--- src/rtl/acc_operand_sequencer_pkg.sv ---
// Shared types and default constants for the accumulator operand sequencer.
package acc_operand_sequencer_pkg;

    localparam int unsigned N_DEF       = 8;
    localparam int unsigned DEPTH_DEF   = 4;
    localparam int unsigned CNT_W_DEF   = 8;
    localparam int unsigned TIMEOUT_DEF = 64;

    typedef enum logic [1:0] {
        ST_IDLE  = 2'd0,
        ST_CLEAR = 2'd1,
        ST_ISSUE = 2'd2,
        ST_WAIT  = 2'd3
    } seq_state_e;

    // FIFO entry is {last, data}
    function automatic int unsigned fifo_entry_w(input int unsigned n);
        return n + 1;
    endfunction

    localparam int unsigned ENTRY_W_DEF = N_DEF + 1;

endpackage

--- src/rtl/acc_op_fifo.sv ---
// Small synchronous FIFO; pointers wrap naturally because DEPTH is a power of 2.
module acc_op_fifo #(
    parameter  int unsigned W     = 9,
    parameter  int unsigned DEPTH = 4,
    localparam int unsigned AW    = $clog2(DEPTH),
    localparam int unsigned CW    = AW + 1
) (
    input  logic          clk,
    input  logic          reset,
    input  logic          push_i,
    input  logic          pop_i,
    input  logic [W-1:0]  din_i,
    output logic [W-1:0]  dout_o,
    output logic          full_o,
    output logic          empty_o,
    output logic [CW-1:0] count_o
);

    logic [W-1:0]  mem_q [DEPTH];
    logic [AW-1:0] wr_ptr_q;
    logic [AW-1:0] rd_ptr_q;
    logic [CW-1:0] count_q;
    logic          push_ok;
    logic          pop_ok;

    assign full_o  = (count_q == CW'(DEPTH));
    assign empty_o = (count_q == '0);
    assign count_o = count_q;
    assign dout_o  = mem_q[rd_ptr_q];
    assign push_ok = push_i && !full_o;
    assign pop_ok  = pop_i && !empty_o;

    // Storage array; contents need no reset since count gates visibility
    always_ff @(posedge clk) begin
        if (push_ok) begin
            mem_q[wr_ptr_q] <= din_i;
        end
    end

    // Pointer and occupancy tracking
    always_ff @(posedge clk) begin
        if (reset) begin
            wr_ptr_q <= '0;
            rd_ptr_q <= '0;
            count_q  <= '0;
        end else begin
            if (push_ok) begin
                wr_ptr_q <= wr_ptr_q + AW'(1);
            end
            if (pop_ok) begin
                rd_ptr_q <= rd_ptr_q + AW'(1);
            end
            if (push_ok && !pop_ok) begin
                count_q <= count_q + CW'(1);
            end else if (pop_ok && !push_ok) begin
                count_q <= count_q - CW'(1);
            end
        end
    end

endmodule

--- src/rtl/acc_operand_sequencer.sv ---
// Feeds operand batches to the serial accumulator and captures batch sums.
module acc_operand_sequencer
    import acc_operand_sequencer_pkg::*;
#(
    parameter int unsigned N       = N_DEF,
    parameter int unsigned DEPTH   = DEPTH_DEF,
    parameter int unsigned CNT_W   = CNT_W_DEF,
    parameter int unsigned TIMEOUT = TIMEOUT_DEF
) (
    input  logic             clk,
    input  logic             reset,
    input  logic             in_valid_i,
    input  logic [N-1:0]     in_data_i,
    input  logic             in_last_i,
    output logic             in_ready_o,
    output logic             load_input_o,
    output logic [N-1:0]     input_data_o,
    output logic             clear_acc_o,
    input  logic [N-1:0]     acc_sum_i,
    input  logic             acc_done_i,
    output logic [N-1:0]     result_o,
    output logic [CNT_W-1:0] result_count_o,
    output logic             result_valid_o,
    output logic             busy_o,
    output logic             err_o
);

    localparam int unsigned EW   = fifo_entry_w(N);
    localparam int unsigned CW   = $clog2(DEPTH) + 1;
    localparam int unsigned WD_W = $clog2(TIMEOUT);

    seq_state_e       state_q, state_d;
    logic             first_pending_q, first_pending_d;
    logic             cur_last_q, cur_last_d;
    logic [N-1:0]     input_data_q, input_data_d;
    logic [CNT_W-1:0] batch_cnt_q, batch_cnt_d;
    logic [WD_W-1:0]  wd_q, wd_d;
    logic [N-1:0]     result_q, result_d;
    logic [CNT_W-1:0] result_count_q, result_count_d;
    logic             result_valid_q, result_valid_d;
    logic             load_q, load_d;
    logic             clear_q, clear_d;
    logic             err_q, err_d;
    logic             busy_q, busy_d;

    logic             push_c;
    logic             pop_c;
    logic [EW-1:0]    head_c;
    logic             full_c;
    logic             empty_c;
    logic [CW-1:0]    count_c;
    logic [CW-1:0]    count_nxt_c;

    assign push_c     = in_valid_i && !full_c;
    assign in_ready_o = !full_c;

    acc_op_fifo #(
        .W     (EW),
        .DEPTH (DEPTH)
    ) u_fifo (
        .clk     (clk),
        .reset   (reset),
        .push_i  (push_c),
        .pop_i   (pop_c),
        .din_i   ({in_last_i, in_data_i}),
        .dout_o  (head_c),
        .full_o  (full_c),
        .empty_o (empty_c),
        .count_o (count_c)
    );

    // Next-state, datapath updates and pulse generation
    always_comb begin
        state_d         = state_q;
        first_pending_d = first_pending_q;
        cur_last_d      = cur_last_q;
        input_data_d    = input_data_q;
        batch_cnt_d     = batch_cnt_q;
        wd_d            = wd_q;
        result_d        = result_q;
        result_count_d  = result_count_q;
        result_valid_d  = 1'b0;
        err_d           = err_q;
        pop_c           = 1'b0;

        case (state_q)
            ST_IDLE: begin
                if (!empty_c) begin
                    if (first_pending_q) begin
                        state_d = ST_CLEAR;
                    end else begin
                        state_d = ST_ISSUE;
                        pop_c   = 1'b1;
                    end
                end
            end
            ST_CLEAR: begin
                first_pending_d = 1'b0;
                pop_c           = 1'b1;
                state_d         = ST_ISSUE;
            end
            ST_ISSUE: begin
                wd_d    = '0;
                state_d = ST_WAIT;
            end
            ST_WAIT: begin
                if (acc_done_i) begin
                    batch_cnt_d = batch_cnt_q + CNT_W'(1);
                    if (cur_last_q) begin
                        result_d        = acc_sum_i;
                        result_count_d  = batch_cnt_q + CNT_W'(1);
                        result_valid_d  = 1'b1;
                        batch_cnt_d     = '0;
                        first_pending_d = 1'b1;
                    end
                    state_d = ST_IDLE;
                end else if (wd_q == WD_W'(TIMEOUT - 1)) begin
                    // Abandon the batch; whatever is queued starts afresh
                    err_d           = 1'b1;
                    first_pending_d = 1'b1;
                    batch_cnt_d     = '0;
                    state_d         = ST_IDLE;
                end else begin
                    wd_d = wd_q + WD_W'(1);
                end
            end
            default: begin
                state_d = ST_IDLE;
            end
        endcase

        if (pop_c) begin
            input_data_d = head_c[N-1:0];
            cur_last_d   = head_c[N];
        end

        clear_d     = (state_d == ST_CLEAR);
        load_d      = (state_d == ST_ISSUE);
        count_nxt_c = count_c + CW'(push_c) - CW'(pop_c);
        busy_d      = (state_d != ST_IDLE) || (count_nxt_c != '0);
    end

    // State and registered outputs
    always_ff @(posedge clk) begin
        if (reset) begin
            state_q         <= ST_IDLE;
            first_pending_q <= 1'b1;
            cur_last_q      <= 1'b0;
            input_data_q    <= '0;
            batch_cnt_q     <= '0;
            wd_q            <= '0;
            result_q        <= '0;
            result_count_q  <= '0;
            result_valid_q  <= 1'b0;
            load_q          <= 1'b0;
            clear_q         <= 1'b0;
            err_q           <= 1'b0;
            busy_q          <= 1'b0;
        end else begin
            state_q         <= state_d;
            first_pending_q <= first_pending_d;
            cur_last_q      <= cur_last_d;
            input_data_q    <= input_data_d;
            batch_cnt_q     <= batch_cnt_d;
            wd_q            <= wd_d;
            result_q        <= result_d;
            result_count_q  <= result_count_d;
            result_valid_q  <= result_valid_d;
            load_q          <= load_d;
            clear_q         <= clear_d;
            err_q           <= err_d;
            busy_q          <= busy_d;
        end
    end

    assign load_input_o   = load_q;
    assign input_data_o   = input_data_q;
    assign clear_acc_o    = clear_q;
    assign result_o       = result_q;
    assign result_count_o = result_count_q;
    assign result_valid_o = result_valid_q;
    assign busy_o         = busy_q;
    assign err_o          = err_q;

endmodule

--- config.mk ---
export PLATFORM = asap7
export DESIGN_NAME = acc_operand_sequencer
export DESIGN_NICKNAME = d
export VERILOG_FILES = /design/src/rtl/acc_operand_sequencer_pkg.sv /design/src/rtl/acc_op_fifo.sv /design/src/rtl/acc_operand_sequencer.sv
export SDC_FILE = /design/constraint.sdc
export NUM_CORES = 1
export LEC_CHECK = 0
export CAP_MARGIN = 20
export CORE_MARGIN = 2
export CORE_UTILIZATION = 58
export CORNER = BC
export CTS_BUF_LIST = BUFx8_ASAP7_75t_R
export CTS_CLUSTER_DIAMETER = 30
export CTS_CLUSTER_SIZE = 10
export DETAILED_ROUTE_END_ITERATION = 8
export DONT_BUFFER_PORTS = 1
export PLACE_DENSITY = 0.79
export SLEW_MARGIN = 20
export SYNTH_ARGS = -nofsm -noshare
export SYNTH_HDL_FRONTEND = slang
export SYNTH_SLANG_ARGS = --single-unit
--- constraint.sdc ---
# times in ps, capacitances in fF
create_clock -name clk -period 170 [get_ports clk]
set_input_delay 25.5 -clock clk [delete_from_list [all_inputs] [get_ports clk]]
set_output_delay 25.5 -clock clk [all_outputs]
set_load 1 [all_outputs]
--- asap7_excerpts/config.mk ---
# Some lines of asap7/config.mk
# A value set with ?= is a default, which the design's own settings replace.
export DONT_USE_CELLS          = *x1p*_ASAP7* *xp*_ASAP7*
export DONT_USE_CELLS          += SDF* ICG*
export IO_PLACER_H             ?= M4
export IO_PLACER_V             ?= M5
export MIN_ROUTING_LAYER       ?= M2
export MIN_CLK_ROUTING_LAYER   ?= M4
export MAX_ROUTING_LAYER       ?= M7
--- asap7_excerpts/tech.lef ---
# Some lines of asap7/lef/asap7_tech_1x_201209.lef
LAYER M1
  TYPE ROUTING ;
  DIRECTION VERTICAL ;
  PITCH 0.036 ;
  WIDTH 0.018 ;
END M1
LAYER M2
  TYPE ROUTING ;
  DIRECTION HORIZONTAL ;
  WIDTH 0.018 ;
  PITCH 0.045 0.036 ;
END M2
LAYER M3
  TYPE ROUTING ;
  DIRECTION VERTICAL ;
  PITCH 0.036 ;
  WIDTH 0.018 ;
END M3
LAYER M4
  TYPE ROUTING ;
  DIRECTION HORIZONTAL ;
  PITCH 0.048 ;
  WIDTH 0.024 ;
END M4
LAYER M5
  TYPE ROUTING ;
  DIRECTION VERTICAL ;
  PITCH 0.048 ;
  WIDTH 0.024 ;
END M5
LAYER M6
  TYPE ROUTING ;
  DIRECTION HORIZONTAL ;
  PITCH 0.064 ;
  WIDTH 0.032 ;
END M6
LAYER M7
  TYPE ROUTING ;
  DIRECTION VERTICAL ;
  PITCH 0.064 ;
  WIDTH 0.032 ;
  TYPE ROUTING ;
  DIRECTION VERTICAL ;
END M7
# Some lines of asap7/lef/asap7sc7p5t_28_R_1x_220121a.lef
SITE asap7sc7p5t
  CLASS CORE ;
  SIZE 0.054 BY 0.270 ;
END asap7sc7p5t
--- asap7_excerpts/setRC.tcl ---
# Some lines of asap7/setRC.tcl
# kohm/um and fF/um, for estimates until the routed wires are extracted.
set_layer_rc -layer M2 -resistance 4.62311E-02 -capacitance 1.84542E-01
set_layer_rc -layer M3 -resistance 3.63251E-02 -capacitance 1.53955E-01
set_layer_rc -layer M4 -resistance 2.03083E-02 -capacitance 1.89434E-01
set_layer_rc -layer M5 -resistance 1.93005E-02 -capacitance 1.71593E-01
set_layer_rc -layer M6 -resistance 1.18619E-02 -capacitance 1.76146E-01
set_layer_rc -layer M7 -resistance 1.25311E-02 -capacitance 1.47030E-01
set_wire_rc -signal -resistance 3.23151E-02 -capacitance 1.73323E-01
set_wire_rc -clock -resistance 5.13971E-02 -capacitance 1.44549E-01
--- asap7_excerpts/cells.lib ---
/* Parts of the Liberty data used for synthesis and timing (excerpt, values as in the source).
   Cells: for some kinds of gate, the type with the most total area after synthesis of run 1. It
   also covers part of the worst setup path after layout of run 1. Delay tables are given for some
   arcs of that path, cut to the rows and columns near its slews and loads. Where several tables fit
   an arc's edges, the slowest sets its delay; tables that set no delay on this path are left out.
   Further tables are examples, with their first few index points only. All files have the units and
   conditions of the first. Other cells, attributes and tables are omitted. */
/* asap7/lib/NLDM/asap7sc7p5t_AO_RVT_FF_nldm_211120.lib.gz */
library (asap7sc7p5t_AO_RVT_FF_nldm_211120) {
  delay_model : table_lookup;
  capacitive_load_unit (1,ff);
  leakage_power_unit : "1pW";
  time_unit : "1ps";
  voltage_unit : "1V";
  input_threshold_pct_fall : 50;
  input_threshold_pct_rise : 50;
  nom_temperature : 0;
  nom_voltage : 0.77;
  output_threshold_pct_fall : 50;
  output_threshold_pct_rise : 50;
  slew_lower_threshold_pct_fall : 10;
  slew_lower_threshold_pct_rise : 10;
  slew_upper_threshold_pct_fall : 90;
  slew_upper_threshold_pct_rise : 90;
  operating_conditions (PVT_0P77V_0C) {
    process : 1;
    temperature : 0;
    voltage : 0.77;
  }
  lu_table_template (delay_template_7x7_x1) {
    variable_1 : input_net_transition;
    variable_2 : total_output_net_capacitance;
  }
  cell (AO211x2_ASAP7_75t_R) {
    area : 0.23328;
    pin (Y) {
      direction : output;
      function : "(A1 * A2) + (B) + (C)";
      max_capacitance : 92.16;
      timing () {
        related_pin : "B";
        timing_sense : positive_unate;
        timing_type : combinational;
        when : "(A1 * !A2 * !C)";
        cell_rise (delay_template_7x7_x1) {
          index_1 ("5, 10, 20, 40");
          index_2 ("2.88, 5.76, 11.52, 23.04");
          values ( \
            "19.9126, 24.2706, 32.1995, 47.5286", \
            "21.3153, 25.663, 33.5975, 48.9304", \
            "24.4026, 28.7498, 36.6788, 52.0194", \
            "29.5232, 33.9031, 41.8965, 57.2103" \
          );
        }
      }
    }
    pin (A1) {
      direction : input;
      capacitance : 0.99904;
      rise_capacitance : 0.983469;
      fall_capacitance : 0.99904;
    }
    pin (A2) {
      direction : input;
      capacitance : 0.946684;
      rise_capacitance : 0.937693;
      fall_capacitance : 0.946684;
    }
    pin (B) {
      direction : input;
      capacitance : 0.903784;
      rise_capacitance : 0.888468;
      fall_capacitance : 0.903784;
    }
    pin (C) {
      direction : input;
      capacitance : 0.944065;
      rise_capacitance : 0.944065;
      fall_capacitance : 0.942056;
    }
  }
  cell (AO21x1_ASAP7_75t_R) {
    area : 0.08748;
    leakage_power () {
      value : 82.0151;
    }
    pin (Y) {
      direction : output;
      function : "(A1 * A2) + (B)";
      max_capacitance : 46.08;
    }
    pin (A1) {
      direction : input;
      capacitance : 0.620008;
      rise_capacitance : 0.620008;
      fall_capacitance : 0.611597;
    }
    pin (A2) {
      direction : input;
      capacitance : 0.634173;
      rise_capacitance : 0.634173;
      fall_capacitance : 0.634001;
    }
    pin (B) {
      direction : input;
      capacitance : 0.634463;
      rise_capacitance : 0.626818;
      fall_capacitance : 0.634463;
    }
  }
}
/* asap7/lib/NLDM/asap7sc7p5t_INVBUF_RVT_FF_nldm_220122.lib.gz */
library (asap7sc7p5t_INVBUF_RVT_FF_nldm_211120) {
  cell (INVx1_ASAP7_75t_R) {
    area : 0.04374;
    leakage_power () {
      value : 32.6162;
    }
    pin (Y) {
      direction : output;
      function : "!A";
      max_capacitance : 46.08;
    }
    pin (A) {
      direction : input;
      capacitance : 0.683716;
      rise_capacitance : 0.683678;
      fall_capacitance : 0.683716;
    }
  }
}
/* asap7/lib/NLDM/asap7sc7p5t_OA_RVT_FF_nldm_211120.lib.gz */
library (asap7sc7p5t_OA_RVT_FF_nldm_211120) {
  lu_table_template (delay_template_7x7_x1) {
    variable_1 : input_net_transition;
    variable_2 : total_output_net_capacitance;
  }
  power_lut_template (power_template_7x7_x1) {
    variable_1 : input_transition_time;
    variable_2 : total_output_net_capacitance;
  }
  cell (OA211x2_ASAP7_75t_R) {
    area : 0.11664;
    leakage_power () {
      value : 109.87;
    }
    pin (Y) {
      direction : output;
      function : "(A1 * B * C) + (A2 * B * C)";
      max_capacitance : 92.16;
      timing () {
        related_pin : "A2";
        timing_sense : positive_unate;
        timing_type : combinational;
        cell_rise (delay_template_7x7_x1) {
          index_1 ("5, 10");
          index_2 ("1.44, 2.88, 5.76");
          values ( \
            "18.9111, 21.8162, 26.5838", \
            "20.1129, 22.9737, 27.7527" \
          );
        }
      }
      internal_power () {
        related_pin : "C";
        when : "(!A1 * A2 * B)";
        rise_power (power_template_7x7_x1) {
          index_1 ("5, 10");
          index_2 ("1.44, 2.88");
          values ( \
            "0.241871, 0.248194", \
            "0.239628, 0.245737" \
          );
        }
      }
    }
    pin (A1) {
      direction : input;
      capacitance : 0.541166;
      rise_capacitance : 0.536639;
      fall_capacitance : 0.541166;
    }
    pin (A2) {
      direction : input;
      capacitance : 0.570419;
      rise_capacitance : 0.570067;
      fall_capacitance : 0.570419;
    }
    pin (B) {
      direction : input;
      capacitance : 0.437017;
      rise_capacitance : 0.437017;
      fall_capacitance : 0.430291;
    }
    pin (C) {
      direction : input;
      capacitance : 0.447261;
      rise_capacitance : 0.447261;
      fall_capacitance : 0.439142;
    }
  }
}
/* asap7/lib/NLDM/asap7sc7p5t_SIMPLE_RVT_FF_nldm_211120.lib.gz */
library (asap7sc7p5t_SIMPLE_RVT_FF_nldm_250407) {
  lu_table_template (delay_template_7x7) {
    variable_1 : input_net_transition;
    variable_2 : total_output_net_capacitance;
  }
  cell (AND3x1_ASAP7_75t_R) {
    area : 0.08748;
    cell_leakage_power : 64.4823;
    leakage_power () {
      value : 64.4823;
    }
    pin (Y) {
      direction : output;
      function : "(A * B * C)";
      max_capacitance : 46.08;
    }
    pin (A) {
      direction : input;
      capacitance : 0.653322;
      rise_capacitance : 0.652422;
      fall_capacitance : 0.653322;
    }
    pin (B) {
      direction : input;
      capacitance : 0.612447;
      rise_capacitance : 0.612447;
      fall_capacitance : 0.601276;
    }
    pin (C) {
      direction : input;
      capacitance : 0.645417;
      rise_capacitance : 0.645417;
      fall_capacitance : 0.633478;
    }
  }
  cell (AND4x2_ASAP7_75t_R) {
    area : 0.11664;
    pin (Y) {
      direction : output;
      function : "(A * B * C * D)";
      max_capacitance : 92.16;
      timing () {
        related_pin : "C";
        timing_sense : positive_unate;
        timing_type : combinational;
        cell_rise (delay_template_7x7) {
          index_1 ("5, 10");
          index_2 ("2.88, 5.76");
          values ( \
            "29.2532, 34.5815", \
            "30.035, 35.3594" \
          );
        }
      }
    }
    pin (A) {
      direction : input;
      capacitance : 0.656848;
      rise_capacitance : 0.655768;
      fall_capacitance : 0.656848;
    }
    pin (B) {
      direction : input;
      capacitance : 0.613642;
      rise_capacitance : 0.613642;
      fall_capacitance : 0.602716;
    }
    pin (C) {
      direction : input;
      capacitance : 0.611367;
      rise_capacitance : 0.611367;
      fall_capacitance : 0.600087;
    }
    pin (D) {
      direction : input;
      capacitance : 0.629098;
      rise_capacitance : 0.629098;
      fall_capacitance : 0.616871;
    }
  }
}
/* asap7/lib/NLDM/asap7sc7p5t_SEQ_RVT_FF_nldm_220123.lib */
library (asap7sc7p5t_SEQ_RVT_FF_nldm_220123) {
  lu_table_template (delay_template_7x7) {
    variable_1 : input_net_transition;
    variable_2 : total_output_net_capacitance;
  }
  power_lut_template (passive_power_template_7x1) {
    variable_1 : input_transition_time;
  }
  cell (DFFHQNx1_ASAP7_75t_R) {
    area : 0.2916;
    leakage_power () {
      value : 150.698;
    }
    pin (QN) {
      direction : output;
      function : "IQN";
      max_capacitance : 46.08;
      timing () {
        related_pin : "CLK";
        timing_sense : non_unate;
        timing_type : rising_edge;
        cell_rise (delay_template_7x7) {
          index_1 ("10, 20");
          index_2 ("1.44, 2.88, 5.76, 11.52");
          values ( \
            "38.6193, 44.0722, 53.2093, 69.1807", \
            "41.225, 46.6707, 55.7888, 71.7458" \
          );
        }
      }
    }
    pin (CLK) {
      direction : input;
      capacitance : 0.52201;
      rise_capacitance : 0.517449;
      fall_capacitance : 0.52201;
      internal_power () {
        when : "(!D * !QN)";
        fall_power (passive_power_template_7x1) {
          index_1 ("5, 10");
          values ( \
            "0.729938, 0.724046" \
          );
        }
      }
    }
    pin (D) {
      direction : input;
      capacitance : 0.62135;
      rise_capacitance : 0.62135;
      fall_capacitance : 0.619256;
    }
    ff (IQN,IQNN) {
      clocked_on : "CLK";
      next_state : "!D";
    }
  }
}
Yosys cells after proc, flatten, opt, wreduce, memory -nomap -nowiden
Memory sizes are Yosys's and may differ from the RTL's. A register that Yosys moved wholly into a read port is not among the register bits.
Index checks and enable logic that the tools add are counted.
Storage, ports and cells
  bits in registers: 45
  memories: 1
  input bits: 21
  memory bits (writable): 36
Cells by class
  equal/unequal tests: 11
  muxes and demuxes: 23
  reduce and logical (&&, ||, !) cells: 24
  add/subtract/negate cells: 8
  bitwise operators: 2
Memories
  u_fifo.mem_q: depth 4, bits a word 9, read ports 1, clocked after memory_dff 1, write ports 1, RTL line acc_op_fifo.sv:19  | logic [W-1:0] mem_q [DEPTH];
Operators by type and width (count)
  $mux W8: 3
  $mux W6: 2
  $pmux W6 S2: 1
  $reduce_and A3 Y1: 4
  $reduce_bool A2 Y1: 5
  $add A8 B1 Y8 const B: 1
  $mux W1: 8
  $mux W2: 4
  $pmux W2 S4: 1
  $add A6 B1 Y6 const B: 1
  $eq A2 B2 Y1 const B: 3
  $eq A6 B6 Y1 const B: 1
  $mux W3: 2
  $ne A3 B3 Y1 const B: 2
  $logic_and A1 B1 Y1: 5
  $add A2 B1 Y2 const B: 2
  $eq A2 B1 Y1 const B: 2
  $logic_not A1 Y1: 4
  $ne A2 B2 Y1 const B: 2
  $pmux W1 S2: 2
  $add A3 B1 Y3: 1
  $add A3 B1 Y3 const B: 1
  $eq A3 B3 Y1 const B: 1
  $logic_not A3 Y1: 1
  8 further kinds: 9

Depth between registers and ports, before layout
Gate-level depths: netlist of run 1.
  word-level depth: 8
  depth in mapped cells: 6
  gate-level depth less buffers: 4

Hierarchy
Synthesis of run 1 repeated with hierarchy kept, for this count alone.
Second synthesis, totals
  cells, all modules: 513
  area, all modules: 64.269 µm²
Modules (own cells, without submodules)
  acc_operand_sequencer: cells an instance 254, instances 1, area an instance 32.163 µm²
  acc_op_fifo: cells an instance 259, instances 1, area an instance 32.105 µm²

Worst setup path before layout of run 1
No wires, ideal clock.
  kind: reg2reg
  from: register wd_q[0]
  to: register wd_q[3]
  path buffers: 0
  clock period less this slack: 170.6 ps
  arrival time: 160.5 ps
  cell stages (with the launch flop): 5
  required time: 159.9 ps
  setup slack: -0.6 ps
  library setup time: 10.1 ps
  cells stage by stage: DFFHQNx1 -> OR4x1 -> OA221x2 -> AO21x1 -> OA211x2
Between the ends
  longest elaborated chain between the ends: 4
  elaborated cells on any way between the ends: 7
  those cells by class: add/sub (1); eq/ne (2); mux (3); reduce/logical (1)
RTL lines
  from (decl): RTL line acc_operand_sequencer.sv:37  | logic [WD_W-1:0] wd_q, wd_d;
  from (signal assigned): RTL line acc_operand_sequencer.sv:165  | wd_q <= wd_d;
  $add A6 B1 Y6: RTL line acc_operand_sequencer.sv:124  | wd_d = wd_q + WD_W'(1);
  $mux W6: RTL line acc_operand_sequencer.sv:117  | end else if (wd_q == WD_W'(TIMEOUT - 1)) begin
  $mux W6: RTL line acc_operand_sequencer.sv:107  | if (acc_done_i) begin
  $pmux W6 S2: RTL line acc_operand_sequencer.sv:86  | case (state_q)
Parallel ways exist; a longest one is shown, timed or not. The select of a mux whose other input is x is not followed.
A chain may end at the register's enable or synchronous reset.

Worst setup path in the final report of run 1
  from: register u_fifo.count_q[0], in the netlist u_fifo.count_o[0]
  to: register u_fifo.count_q[2], in the netlist u_fifo.count_o[2]
Between the ends
  longest elaborated chain between the ends: 7
  elaborated cells on any way between the ends: 18
  those cells by class: add/sub (2); eq/ne (1); mux (4); reduce/logical (11)
RTL lines
  from (decl): RTL line acc_op_fifo.sv:22  | logic [CW-1:0] count_q;
  from (signal assigned): RTL line acc_op_fifo.sv:54  | count_q <= count_q + CW'(1);
  from (signal assigned): RTL line acc_op_fifo.sv:56  | count_q <= count_q - CW'(1);
  $logic_not A3 Y1 or $eq A3 B3 Y1 (tied branches): RTL line acc_op_fifo.sv:27, acc_op_fifo.sv:26
  $mux W1 or $logic_not A1 Y1 (tied branches): RTL line acc_operand_sequencer.sv:88, acc_op_fifo.sv:30, acc_operand_sequencer.sv:54
  $pmux W1 S2 or $logic_and A1 B1 Y1 (tied branches): RTL line acc_operand_sequencer.sv:86, acc_operand_sequencer.sv:54
  $logic_and A1 B1 Y1 (on tied branches): RTL line acc_op_fifo.sv:31, acc_op_fifo.sv:30
  $logic_not A1 Y1 (on tied branches): RTL line acc_op_fifo.sv:53, acc_op_fifo.sv:55
  $logic_and A1 B1 Y1 (on tied branches): RTL line acc_op_fifo.sv:53, acc_op_fifo.sv:55
  $mux W3 or $reduce_bool A2 Y1 (tied branches)
Parallel ways exist; a longest one is shown, timed or not. The select of a mux whose other input is x is not followed.

Use of the excerpt's cells after synthesis of run 1
Instances and area
  DFFHQNx1: count 90, area 26.244 µm²
  OA211x2: count 48, area 5.599 µm²
  INVx1: count 83, area 3.630 µm²
  AO21x1: count 39, area 3.412 µm²
  AND3x1: count 35, area 3.062 µm²
  AO211x2: count 1, area 0.233 µm²
  types not in the excerpt (24): count 195, area 19.508 µm²
  total: count 491, area 61.688 µm²

Slew, load and delay along the final worst setup path of run 1
Extracted parasitics: loads include the wires, and delays are computed at the effective capacitance, not at the whole load.
Start of the path
  kind: reg2reg
  launch clock arrival: 41.1 ps
Arc by arc
  DFFHQNx1: pins CLK -> QN, transitions rise -> rise, wire delay to the input 0.0 ps, input transition 13.7 ps, load 3.47 fF, cell delay 46.7 ps
  BUFx6f: pins A -> Y, transitions rise -> rise, wire delay to the input 0.4 ps, input transition 29.9 ps, load 4.19 fF, cell delay 17.7 ps
  AND4x2: pins C -> Y, transitions rise -> rise, wire delay to the input 0.3 ps, input transition 8.5 ps, load 3.59 fF, cell delay 30.9 ps
  AO211x2: pins B -> Y, transitions rise -> rise, wire delay to the input 0.5 ps, input transition 19.7 ps, load 5.85 fF, cell delay 28.3 ps
  OA21x2: pins A2 -> Y, transitions rise -> rise, wire delay to the input 0.4 ps, input transition 23.4 ps, load 0.73 fF, cell delay 18.7 ps
  OA211x2: pins A2 -> Y, transitions rise -> rise, wire delay to the input 0.1 ps, input transition 6.8 ps, load 0.73 fF, cell delay 17.9 ps
At the end point
  arrival time: 203.0 ps
  required time: 205.2 ps
  setup slack: 2.2 ps

==> insert_results.sql, run 1 <==
INSERT INTO impl_metrics (metric_group, metric, value, unit) VALUES
('pwr', 'power_per_cell_area', '36900', 'nW/µm²'),
('pwr', 'sequentialPowerShare', '0.455', ''),
('pwr', 'worst_ir_drop_vdd', '0.0122', 'V'),
('worst_setup_path', 'cp.buffers_inverters', '1', ''),
('layout', 'fillers', '516', ''),
('synth', 'synth.cell_area', '61.7', 'µm²'),
('pwr', 'power.static_leakage', '45.6', 'nW'),
('sta', 'finalHoldViolations', '0', ''),
('worst_setup_path', 'setup.worst_path.class', 'flop to flop', ''),
('synth', 'synthDistinctLibCells', '30', ''),
('floorplanning', 'fp.dieArea', '205', 'µm²'),
('floorplanning', 'die_width', '14.3', 'µm'),
('synth', 'largest_family_of_logic_cells_by_synthesized_area', 'compound AO/OA/AOI/OAI gates', ''),
('floorplanning', 'initial_utilization', '0.602', ''),
('layout', 'post-route-util', '0.679', ''),
('synth', 'synth_nets', '512', ''),
('sta', 'max_slew_margin', '0.794', ''),
('worst_setup_path', 'critical_path.top_delay_family', 'compound AO/OA/AOI/OAI gates', ''),
('synth', 'postSynthCellCount', '491', ''),
('grt', 'grt_first_pass_wirelength', '1860', 'µm'),
('synth', 'post_synth_main_area_contributors', 'DFFHQNx1 (43%), OA211x2 (9.1%), INVx1 (5.9%)', ''),
('clocking', 'htreeDepth', '3', ''),
('sta', 'max_freq', '5.96', 'GHz'),
('drt', 'first_drt_pass_iteration_count', '4', ''),
('worst_setup_path', 'worst_ep_arrival_time', '203', 'ps'),
('grt', 'grt_max_degree', '35', ''),
('pwr', 'p_int', '1.77', 'mW'),
('sta', 'report.final.setup_viol', '0', ''),
('synth', 'synth_adder_area_share', '0', ''),
('pwr', 'switching_share', '0.311', ''),
('grt', 'gr-max-usage-layer', 'M2', ''),
('worst_setup_path', 'critical-path-slowest-cell', 'DFFHQNx1', ''),
('synth', 'fraction_of_the_mapped_netlist_area_in_compound_gates', '0.251', ''),
('pwr', 'power_frac_clock', '0.230', ''),
('clocking', 'clkTransAtPathRegs', '14', 'ps'),
('drt', 'remaining_drc_errors', '0', ''),
('worst_setup_path', 'crit_path_max_incr_delay', '47', 'ps'),
('pwr', 'comb_power_share', '0.315', ''),
('synth', 'ys_warn_count', '1', ''),
('drt', 'detail_route.vias_per_cell', '7.31', ''),
('layout', 'final-instance-count-excl-fill', '617', ''),
('sta', 'slew_at_the_pin_closest_to_its_max_slew_limit', '66.0', 'ps'),
('placement', 'placedCellCount', '573', ''),
('grt', 'grt_util_m4', '0.0248', ''),
('worst_setup_path', 'ff2ff_path_depth', '5', ''),
('clocking', 'cts_buffers', '9', ''),
('layout', 'insertedDiodeCount', '0', ''),
('job', 'max_cap_violations', '0', ''),
('synth', 'synth_flop_cell', 'DFFHQNx1', ''),
('grt', 'grt_use_m3', '0.128', ''),
('placement', 'placed_cell_area', '65.0', 'µm²'),
('worst_setup_path', 'critPathRequiredTime', '205', 'ps'),
('synth', 'synthDominantAreaCellType', 'DFFHQNx1', ''),
('placement', 'detailed_place_hpwl', '839', 'µm'),
('layout', 'final_net_count', '559', ''),
('drt', 'detail_route.wl_per_cell', '1.96', 'µm'),
('worst_hold_path', 'hold_path_depth', '2', ''),
('layout', 'final_cell_mix', 'DFFHQNx1 (88), INVx1 (84), OA211x2 (48), AO21x1 (39), BUFx3 (37)', ''),
('synth', 'async_reset_ff_frac', '0', ''),
('layout', 'post_route_cells_drive_above_1_share', '0.350', ''),
('synth', 'synthesis.area_per_instance', '0.126', 'µm²'),
('drt', 'vias', '4513', ''),
('sta', 'unrepaired_setup_endpoints_after_global_routing', 'true', ''),
('synth', 'synth-seq-cells', '90', ''),
('layout', 'layout.cell_area.non_filler', '69.6', 'µm²'),
('outcome', 'outcome', 'finished clean', ''),
('sta', 'final_period_minus_worst_setup_slack', '168', 'ps'),
('grt', 'global_route.usage.m2', '0.162', ''),
('synth', 'synth_sequential_area_ratio', '0.425', ''),
('floorplanning', 'boundaryPins', '51', ''),
('sta', 'timing.final.max_slew_violations', '0', '');
-- metal layers --
| metal | vias up | routed length [µm] | share of wire |
|---|---|---|---|
| M1 | 1762 | - | - |
| M2 | 2426 | 469 | 0.39 |
| M3 | 275 | 572 | 0.47 |
| M4 | 48 | 125 | 0.10 |
| M5 | 2 | 42 | 0.035 |
| M6 | 0 | 0 | 0 |
| M7 | - | 0 | 0 |
-- synth_stat cells, types with 11 or more instances --
library cell,number
AND2x2,12
OR3x1,16
BUFx2,22
OA211x2,48
DFFHQNx1,90
OA21x2,21
AOI21x1,14
AND3x1,35
NOR2x1,11
OR2x2,16
INVx1,83
AO21x1,39
NAND2x1,30
OR4x1,13
-- worst paths after layout --
kind,from,end,slack [ps]
setup / recovery,u_fifo.count_o[0]$_SDFFE_PP0P_,u_fifo.count_o[2]$_SDFFE_PP0P_,2
hold / removal,in_data_i[6],u_fifo.mem_q[0][6]$_DFFE_PP_,0.6
setup reg to reg,u_fifo.count_o[0]$_SDFFE_PP0P_,u_fifo.count_o[2]$_SDFFE_PP0P_,2
hold reg to reg,u_fifo.mem_q[1][8]$_DFFE_PP_,u_fifo.mem_q[1][8]$_DFFE_PP_,46
-- stage by stage --
| step | setup TNS (ps) | setup slack [ps] |
|---|---|---|
| 6_report | 0 | 2.17 |
| 5_1_grt | -0.836 | -0.477 |
| 4_1_cts | 0 | 0.160 |
| 3_5_place_dp | -59.1 | -5.13 |
| 3_3_place_gp | -10.3 | -2.54 |
| 2_1_floorplan | 0 | 0.369 |
-- cells by family after synthesis --
family | count (synthesis)
AND/OR/NAND/NOR | 143
AO/OA/AOI/OAI | 141
buffers and inverters | 115
flip-flops | 90
XOR/XNOR | 2
-- area by class of cell --
| type | count | area [µm²] | area share |
|---|---|---|---|
| clock buffer | 10 | 1.75 | 0.0251 |
| clock inverter | 6 | 0.510 | 0.00733 |
| inverter | 83 | 3.63 | 0.0521 |
| multi-input combinational | 287 | 29.3 | 0.421 |
| sequential | 90 | 26.3 | 0.377 |
| tap | 74 | 2.16 | 0.0310 |
| timing repair buffer | 67 | 6.01 | 0.0863 |
-- timing repair --
action | in CTS | in global routing
hold endpoints to repair | 34 | 4
hold buffers | 18 | 4
resized for setup | 0 | 4
setup buffers | 0 | 4
endpoints found under the setup margin | 0 | 32
-- state kept, by name (all words and copies together) (netlist names), 2 cells and up --
signal	flops
u_fifo.rd_ptr_q	2
wd_q	6
result_count_o	8
u_fifo.mem_q	36
u_fifo.count_o	3
state_q	2
batch_cnt_q	8
result_o	8
u_fifo.wr_ptr_q	2
input_data_o	8
-- worst reg2reg max path, stage delays in order, from the launching register on --
cell and delay [ps]:
DFFHQNx1 47, BUFx6f 18, AND4x2 31, AO211x2 29, OA21x2 19, OA211x2 18
-- power groups by stage --
| stage | Sequential [mW] | Combinational [mW] | Clock, mW |
|---|---|---|---|
| floorplan | 1.17 | 0.676 | 0 |
| global placement | 1.19 | 0.744 | 0 |
| detailed placement | 1.20 | 0.751 | 0 |
| CTS | 1.17 | 0.768 | 0.590 |
| global route | 1.18 | 0.846 | 0.613 |
| finish | 1.17 | 0.808 | 0.590 |
(Power assumes the default switching activity.)
==> inputs of run 2 (changes only) <==
--- a/config.mk
+++ b/config.mk
@@ -5,6 +5,7 @@
 export SDC_FILE = /design/constraint.sdc
 export NUM_CORES = 1
 export LEC_CHECK = 0
+export ABC_AREA = 1
 export CAP_MARGIN = 20
 export CORE_MARGIN = 2
 export CORE_UTILIZATION = 58
==> run 2 against run 1 <==
The run now ends with negative hold slack, negative setup slack unresolved. Global-route usage decreased by 0.20 points. Via count decreased by 6.2%. Combinational power increased by 81%. Critical path depth increased by 4. Register-to-register slack got worse by 13 ps. First-iteration DRC count decreased by 57%. Non-clock buffer count increased by 20. Setup slack got worse by 13 ps.
==> insert_results.sql, run 2 <==
INSERT INTO impl_metrics (metric_group, metric, value, unit) VALUES
('clocking', 'insertion_delay', '41', 'ps'),
('clocking', 'root_buffer', 'BUFx8', ''),
('floorplanning', 'die_width', '14.3', 'µm'),
('worst_hold_path', 'holdCritPathClass', 'input pin to flop', ''),
('worst_setup_path', 'critical-path-slowest-cell', 'DFFHQNx1', ''),
('synth', 'synthDistinctLibCells', '29', ''),
('synth', 'post-synth-top-area-fraction', '0.429', ''),
('synth', 'synth_flop_cell', 'DFFHQNx1', ''),
('drt', 'detail_route.wl_per_cell', '1.90', 'µm'),
('drt', 'route.top_layer_used', 'M5', ''),
('outcome', 'failed_checks', 'negative hold slack, negative setup slack', ''),
('job', 'max_cap_violations', '0', ''),
('clocking', 'cts.path.max_buffers', '2', ''),
('drt', 'remaining_drc_errors', '0', ''),
('synth', 'synthesis.area_per_instance', '0.130', 'µm²'),
('drt', 'wl_m4', '102', 'µm'),
('drt', 'route.m3.wl', '636', 'µm'),
('layout', 'largest_register_ff_count', '36', ''),
('drt', 'vias', '4232', ''),
('clocking', 'cts.sinks', '90', ''),
('layout', 'syn2layout_area_growth', '20.2', '%'),
('worst_setup_path', 'crit_path_max_incr_delay', '45', 'ps'),
('synth', 'postSynthCellCount', '471', ''),
('synth', 'synth.cell_area', '61.2', 'µm²'),
('synth', 'ys_warn_count', '1', ''),
('worst_setup_path', 'setup.worst_path.class', 'flop to flop', ''),
('outcome', 'outcome', 'complete, but fails checks', ''),
('layout', 'post-route-util', '0.721', ''),
('grt', 'track_usage', '0.0663', ''),
('worst_hold_path', 'hold_path_depth', '1', ''),
('clocking', 'cts_buffers', '9', ''),
('drt', 'drt_first_iter_violations', '58', ''),
('worst_setup_path', 'crit_path_frequent_cell', 'NAND2x2', ''),
('drt', 'antenna_left', '0', ''),
('layout', 'final_net_count', '575', ''),
('drt', 'detail_route.vias_per_cell', '6.70', ''),
('synth', 'synthDominantAreaCellType', 'DFFHQNx1', ''),
('synth', 'synth_sequential_area_ratio', '0.429', ''),
('layout', 'layout.cells.most_common', 'DFFHQNx1', ''),
('grt', 'via_count_of_the_first_global_routing_pass', '3837', ''),
('floorplanning', 'initial_utilization', '0.600', ''),
('floorplanning', 'boundaryPins', '51', ''),
('clocking', 'ctsHoldBuffers', '27', ''),
('sta', 'slew_at_the_pin_closest_to_its_max_slew_limit', '76.8', 'ps'),
('layout', 'multi_input_area', '31.6', 'µm²'),
('drt', 'drt-m2-wl', '416', 'µm'),
('layout', 'insertedDiodeCount', '0', ''),
('sta', 'timing.final.max_slew_violations', '0', ''),
('floorplanning', 'fp.dieArea', '204', 'µm²'),
('placement', 'routabilityCongestion', '0.563', ''),
('sta', 'holdWs', '-21.0', 'ps'),
('sta', 'final_period_minus_worst_setup_slack', '180', 'ps'),
('grt', 'global_route.overflow_total', '0', ''),
('worst_setup_path', 'crit_path_cell_trace', 'NAND2x2 -> INVx4 -> NAND2x2 -> NAND2x2 -> NOR2x2 -> NAND2x2 -> BUFx6f -> NAND2x1 -> OA21x2', ''),
('synth', 'synth-seq-cells', '90', ''),
('synth', 'synth_nets', '492', ''),
('placement', 'buffer_ports.inserted', '0', ''),
('layout', 'register_area', '26.2', 'µm²'),
('grt', 'grt_max_degree', '29', ''),
('layout', 'post_route_cells_drive_above_1_share', '0.380', ''),
('sta', 'unrepaired_setup_endpoints_after_global_routing', 'true', ''),
('synth', 'most_repeated_cell_in_the_gate_level_netlist_after_synthesis', 'DFFHQNx1', ''),
('layout', 'fillers', '490', ''),
('drt', 'detail_route.wirelength', '1200', 'µm'),
('sta', 'fin_skew', '2.73', 'ps'),
('grt', 'grt_first_pass_wirelength', '1800', 'µm'),
('pwr', 'power.static_leakage', '49.5', 'nW'),
('placement', 'detailed_place_hpwl', '808', 'µm'),
('worst_setup_path', 'crit_fanout', '7', ''),
('sta', 'setup-tns-final', '-227', 'ps'),
('drt', 'first_drt_pass_iteration_count', '4', ''),
('clocking', 'clkTransAtPathRegs', '15', 'ps'),
('layout', 'final_cell_mix', 'DFFHQNx1 (90), NAND2x1 (67), INVx1 (65), OA21x2 (59), BUFx3 (43)', ''),
('synth', 'async_reset_ff_frac', '0', ''),
('synth', 'post_synth_main_area_contributors', 'DFFHQNx1 (43%), NAND2x1 (11%), OA21x2 (9.8%)', ''),
('floorplanning', 'floorplan.die.height', '14.3', 'µm'),
('floorplanning', 'fp.coreArea', '102', 'µm²'),
('pwr', 'power_per_cell_area', '46700', 'nW/µm²'),
('worst_setup_path', 'critPathRequiredTime', '204', 'ps'),
('floorplanning', 'core.rowCount', '37', ''),
('clocking', 'tritoncts', 'done', ''),
('sta', 'final_critical_path_setup_slack', '-10.4', 'ps'),
('clocking', 'htreeDepth', '3', ''),
('worst_setup_path', 'ff2ff_path_depth', '9', ''),
('sta', 'report.final.setup_viol', '47', ''),
('worst_setup_path', 'setup.worst_path.start_class', 'flop', ''),
('sta', 'finalCritPeriodShare', '1.06', ''),
('layout', 'register_with_the_highest_flop_count', 'u_fifo.mem_q', ''),
('worst_setup_path', 'worst_ep_arrival_time', '214', 'ps'),
('sta', 'max_slew_margin', '0.760', ''),
('sta', 'max_freq', '5.54', 'GHz'),
('pwr', 'worst_ir_drop_vdd', '0.0136', 'V'),
('sta', 'finalHoldViolations', '16', ''),
('worst_setup_path', 'crit_end_category', 'flop', ''),
('synth', 'synth_commonest_cells', 'DFFHQNx1 (90), NAND2x1 (79), INVx1 (67)', '');
==> run 2: cell families after synthesis <==
family / count (synthesis) / synth area share
AOI/OAI and AO/OA: 140 / 0.247
DFF: 90 / 0.429
and+or+nand+nor: 142 / 0.219
xor gates and xnor gates: 8 / 0.0210
buffers and inverters: 91 / 0.0844
==> run 2: critical path, delay by kind of cell, from the launching register on <==
kind	cells	cell delay [ps]
compound gates	1	17
buf+inv	2	28
flops	1	45
simple gates	6	78
==> run 2: what timing repair did <==
action | in CTS | in global routing
endpoints found under the setup margin | 50 | 74
gates cloned | 1 | 7
gates resized for setup | 8 | 19
endpoints found under the hold margin | 62 | 16
pin swaps | 9 | 14
setup buffers | 6 | 9
==> run 2: area by class of cell <==
| class | instances | share of cell area |
|---|---|---|
| clock buffer | 9 | 0.0214 |
| clock inverter | 6 | 0.00734 |
| inverter | 69 | 0.0436 |
| multi-input combinational | 297 | 0.430 |
| sequential | 90 | 0.357 |
| tap | 74 | 0.0293 |
| timing repair buffer | 87 | 0.112 |
==> run 2: routing by layer <==
layer / GRT usage / vias up
M5: 0.0219 / 0
M7: 0 / -
M2: 0.133 / 2260
M4: 0.0180 / 50
M6: 0 / 0
M3: 0.146 / 222
M1: - / 1700
==> run 2: final timing paths <==
check | endpoint | startpoint | slack (ps)
max | u_fifo.mem_q[3][5]$_DFFE_PP_ | u_fifo.count_o[1]$_SDFFE_PP0P_ | -10
min reg2reg | result_count_o[7]$_SDFFE_PP0P_ | result_count_o[7]$_SDFFE_PP0P_ | 35
max reg2reg | u_fifo.mem_q[3][5]$_DFFE_PP_ | u_fifo.count_o[1]$_SDFFE_PP0P_ | -10
min | batch_cnt_q[7]$_SDFFE_PP0P_ | reset | -21
==> run 2: power by group <==
part | internal (mW) | switching, mW
Combinational | 0.764 | 0.692
Clock | 0.263 | 0.303
Sequential | 1.24 | 0.175
==> run 2: stage by stage <==
step	instance area [µm²]	std cells	power, mW	setup slack (ps)	hold slack, ps
2_1_floorplan	61.5	471	2.52	-31.5	29.9
3_3_place_gp	66.1	568	2.74	-9.65	23.0
3_5_place_dp	66.1	568	2.76	-13.6	23.3
4_1_cts	71.4	617	3.35	-5.65	-22.2
5_1_grt	73.5	632	3.53	-16.9	-23.6
6_report	73.5	632	3.44	-10.4	-21.0
==> inputs of run 3 (changes only) <==
--- a/config.mk
+++ b/config.mk
@@ -16,6 +16,7 @@
 export DETAILED_ROUTE_END_ITERATION = 8
 export DONT_BUFFER_PORTS = 1
 export PLACE_DENSITY = 0.79
+export SKIP_CTS_REPAIR_TIMING = 1
 export SLEW_MARGIN = 20
 export SYNTH_ARGS = -nofsm -noshare
 export SYNTH_HDL_FRONTEND = slang
==> run 3 against run 2 <==
Clock power about the same. Register-to-register slack about the same. Global-route usage down 0.32 points. The flow still finishes with violations (negative hold slack, negative setup slack). Worst hold slack worse by 0.73 ps. Die area is the same. Largest cell class unchanged. Cell count is the same.
==> insert_results.sql, run 3 (synthesis results as in run 2) <==
INSERT INTO impl_metrics (metric_group, metric, value, unit) VALUES
('pwr', 'power_per_cell_area', '46900', 'nW/µm²'),
('layout', 'largest_register_ff_count', '36', ''),
('sta', 'fin_skew', '2.98', 'ps'),
('grt', 'track_usage', '0.0630', ''),
('worst_setup_path', 'cp.buffers_inverters', '2', ''),
('pwr', 'power_frac_clock', '0.165', ''),
('pwr', 'worst_ir_drop_vdd', '0.0148', 'V'),
('sta', 'holdWs', '-21.8', 'ps'),
('worst_setup_path', 'critPathRequiredTime', '205', 'ps'),
('pwr', 'comb_power_share', '0.424', ''),
('placement', 'routabilityCongestion', '0.563', ''),
('floorplanning', 'boundaryPins', '51', ''),
('worst_setup_path', 'crit_path_cell_trace', 'NAND2x2 -> INVx4 -> NAND2x2 -> NAND2x2 -> NOR2x2 -> BUFx3 -> NAND2x2 -> NAND2x1 -> OA21x2', ''),
('drt', 'detail_route.wirelength', '1220', 'µm'),
('outcome', 'outcome', 'complete, but fails checks', ''),
('drt', 'detail_route.vias_per_cell', '6.82', ''),
('sta', 'final_period_minus_worst_setup_slack', '180', 'ps'),
('clocking', 'root_buffer', 'BUFx8', ''),
('layout', 'post_route_cells_drive_above_1_share', '0.358', ''),
('pwr', 'p_int', '2.26', 'mW'),
('drt', 'detail_route.wl_per_cell', '1.93', 'µm'),
('layout', 'final_net_count', '575', ''),
('pwr', 'net-switching-power', '1.17', 'mW'),
('clocking', 'clkTransAtPathRegs', '15', 'ps'),
('sta', 'max_freq', '5.56', 'GHz'),
('grt', 'grt_max_degree', '29', ''),
('job', 'max_cap_violations', '0', ''),
('clocking', 'tritoncts', 'done', ''),
('clocking', 'cts.sinks', '90', ''),
('pwr', 'sequentialPowerShare', '0.411', ''),
('drt', 'antenna_left', '0', ''),
('placement', 'detailed_place_hpwl', '808', 'µm'),
('grt', 'grt_first_pass_wirelength', '1710', 'µm'),
('worst_setup_path', 'worst_ep_arrival_time', '214', 'ps'),
('drt', 'vias', '4312', ''),
('worst_setup_path', 'crit_fanout', '6', ''),
('sta', 'unrepaired_setup_endpoints_after_global_routing', 'true', ''),
('layout', 'register_with_the_highest_flop_count', 'u_fifo.mem_q', ''),
('placement', 'buffer_ports.inserted', '0', ''),
('floorplanning', 'die_width', '14.3', 'µm'),
('worst_hold_path', 'worstHoldStart', 'reset', ''),
('sta', 'timing.final.max_slew_violations', '0', ''),
('worst_setup_path', 'critical-path-slowest-cell', 'DFFHQNx1', ''),
('drt', 'remaining_drc_errors', '0', ''),
('grt', 'via_count_of_the_first_global_routing_pass', '3654', ''),
('worst_setup_path', 'crit_end_category', 'flop', ''),
('clocking', 'cts.path.max_buffers', '2', ''),
('floorplanning', 'floorplan.die.height', '14.3', 'µm'),
('drt', 'drt_first_iter_violations', '87', ''),
('sta', 'report.final.setup_viol', '51', ''),
('worst_hold_path', 'holdCritPathClass', 'input pin to flop', ''),
('worst_setup_path', 'setup.worst_path.start_class', 'flop', ''),
('floorplanning', 'initial_utilization', '0.600', ''),
('floorplanning', 'fp.coreArea', '102', 'µm²'),
('worst_setup_path', 'critical_path.reg2reg.startpoint', 'u_fifo.count_o[1]$_SDFFE_PP0P_', ''),
('clocking', 'htreeDepth', '3', ''),
('layout', 'insertedDiodeCount', '0', ''),
('sta', 'finalCritPeriodShare', '1.06', ''),
('sta', 'finalHoldViolations', '16', ''),
('pwr', 'switching_share', '0.340', ''),
('worst_setup_path', 'crit_path_frequent_cell', 'NAND2x2', ''),
('floorplanning', 'core.rowCount', '37', ''),
('grt', 'global_route.overflow_total', '0', ''),
('clocking', 'insertion_delay', '42', 'ps'),
('worst_setup_path', 'crit_path_max_incr_delay', '44', 'ps'),
('sta', 'slew_at_the_pin_closest_to_its_max_slew_limit', '112', 'ps'),
('worst_setup_path', 'critical_path.top_delay_family', 'simple AND/OR/NAND/NOR gates', ''),
('clocking', 'cts_buffers', '9', ''),
('outcome', 'failed_checks', 'negative hold slack, negative setup slack', ''),
('layout', 'layout.cells.most_common', 'DFFHQNx1', ''),
('floorplanning', 'fp.dieArea', '204', 'µm²'),
('sta', 'max_slew_margin', '0.651', ''),
('sta', 'final_critical_path_setup_slack', '-9.90', 'ps'),
('worst_setup_path', 'setup.worst_path.class', 'flop to flop', ''),
('layout', 'final_cell_mix', 'DFFHQNx1 (90), NAND2x1 (79), INVx1 (65), OA21x2 (59), BUFx3 (39)', ''),
('drt', 'first_drt_pass_iteration_count', '4', ''),
('layout', 'post-route-util', '0.717', ''),
('layout', 'syn2layout_area_growth', '19.5', '%'),
('pwr', 'power.static_leakage', '48.3', 'nW'),
('worst_setup_path', 'crit_start', 'u_fifo.count_o[1]$_SDFFE_PP0P_', '');
==> run 3: changes by cell type in the layout (fill, tap and decap cells not counted), sizes merged <==
cell and change:
NAND2 +3, BUF -3
==> run 3: metrics by stage <==
stage	worst slack [ps]	std cells	TNS [ps]	power, mW	instance area, µm²
finish	-9.90	632	-239	3.43	73.1
global route	-15.1	632	-559	3.52	73.1
CTS	-9.69	583	-258	3.30	68.2
detailed placement	-13.6	568	-480	2.76	66.1
global placement	-9.65	568	-348	2.74	66.1
floorplan	-31.5	471	-1108	2.52	61.5
==> run 3: path summary, 6_finish.rpt <==
kind | depth (start not counted) | end | slack, ps
setup / recovery | 9 | u_fifo.mem_q[1][4]$_DFFE_PP_ | -10
hold / removal | 1 | batch_cnt_q[2]$_SDFFE_PP0P_ | -22
setup reg to reg | 9 | u_fifo.mem_q[1][4]$_DFFE_PP_ | -10
hold reg to reg | 1 | result_count_o[7]$_SDFFE_PP0P_ | 35
==> run 3: power groups by stage <==
stage	clock, mW	sequential, mW	combinational [mW]
floorplan	0	1.41	1.12
global placement	0	1.44	1.30
detailed placement	0	1.44	1.32
CTS	0.566	1.41	1.33
global route	0.588	1.42	1.51
finish	0.566	1.41	1.45
==> run 3: cell type report <==
cell class / instances / area [µm²]
Multi-Input combinational cell: 300 / 31.4
Fill cell: 497 / 28.8
Sequential cell: 90 / 26.2
Timing Repair Buffer: 84 / 8.00
Inverter: 69 / 3.21
Tap cell: 74 / 2.16
Clock buffer: 9 / 1.57
Clock inverter: 6 / 0.539
==> run 3: per-layer routing <==
| layer | up-vias | global-route usage | routed length (µm) |
|---|---|---|---|
| M6 | 0 | 0 | 0 |
| M5 | 0 | 0.0244 | 42 |
| M3 | 220 | 0.133 | 649 |
| M7 | - | 0 | 0 |
| M4 | 48 | 0.0208 | 99 |
| M2 | 2341 | 0.127 | 428 |
| M1 | 1703 | - | - |
==> run 3: worst reg2reg max path, delay by kind of cell, from the launching register on <==
kind            cells  stage delay, ps
simple gates        6              86
flops               1              44
buf+inv             2              27
compound gates      1              17
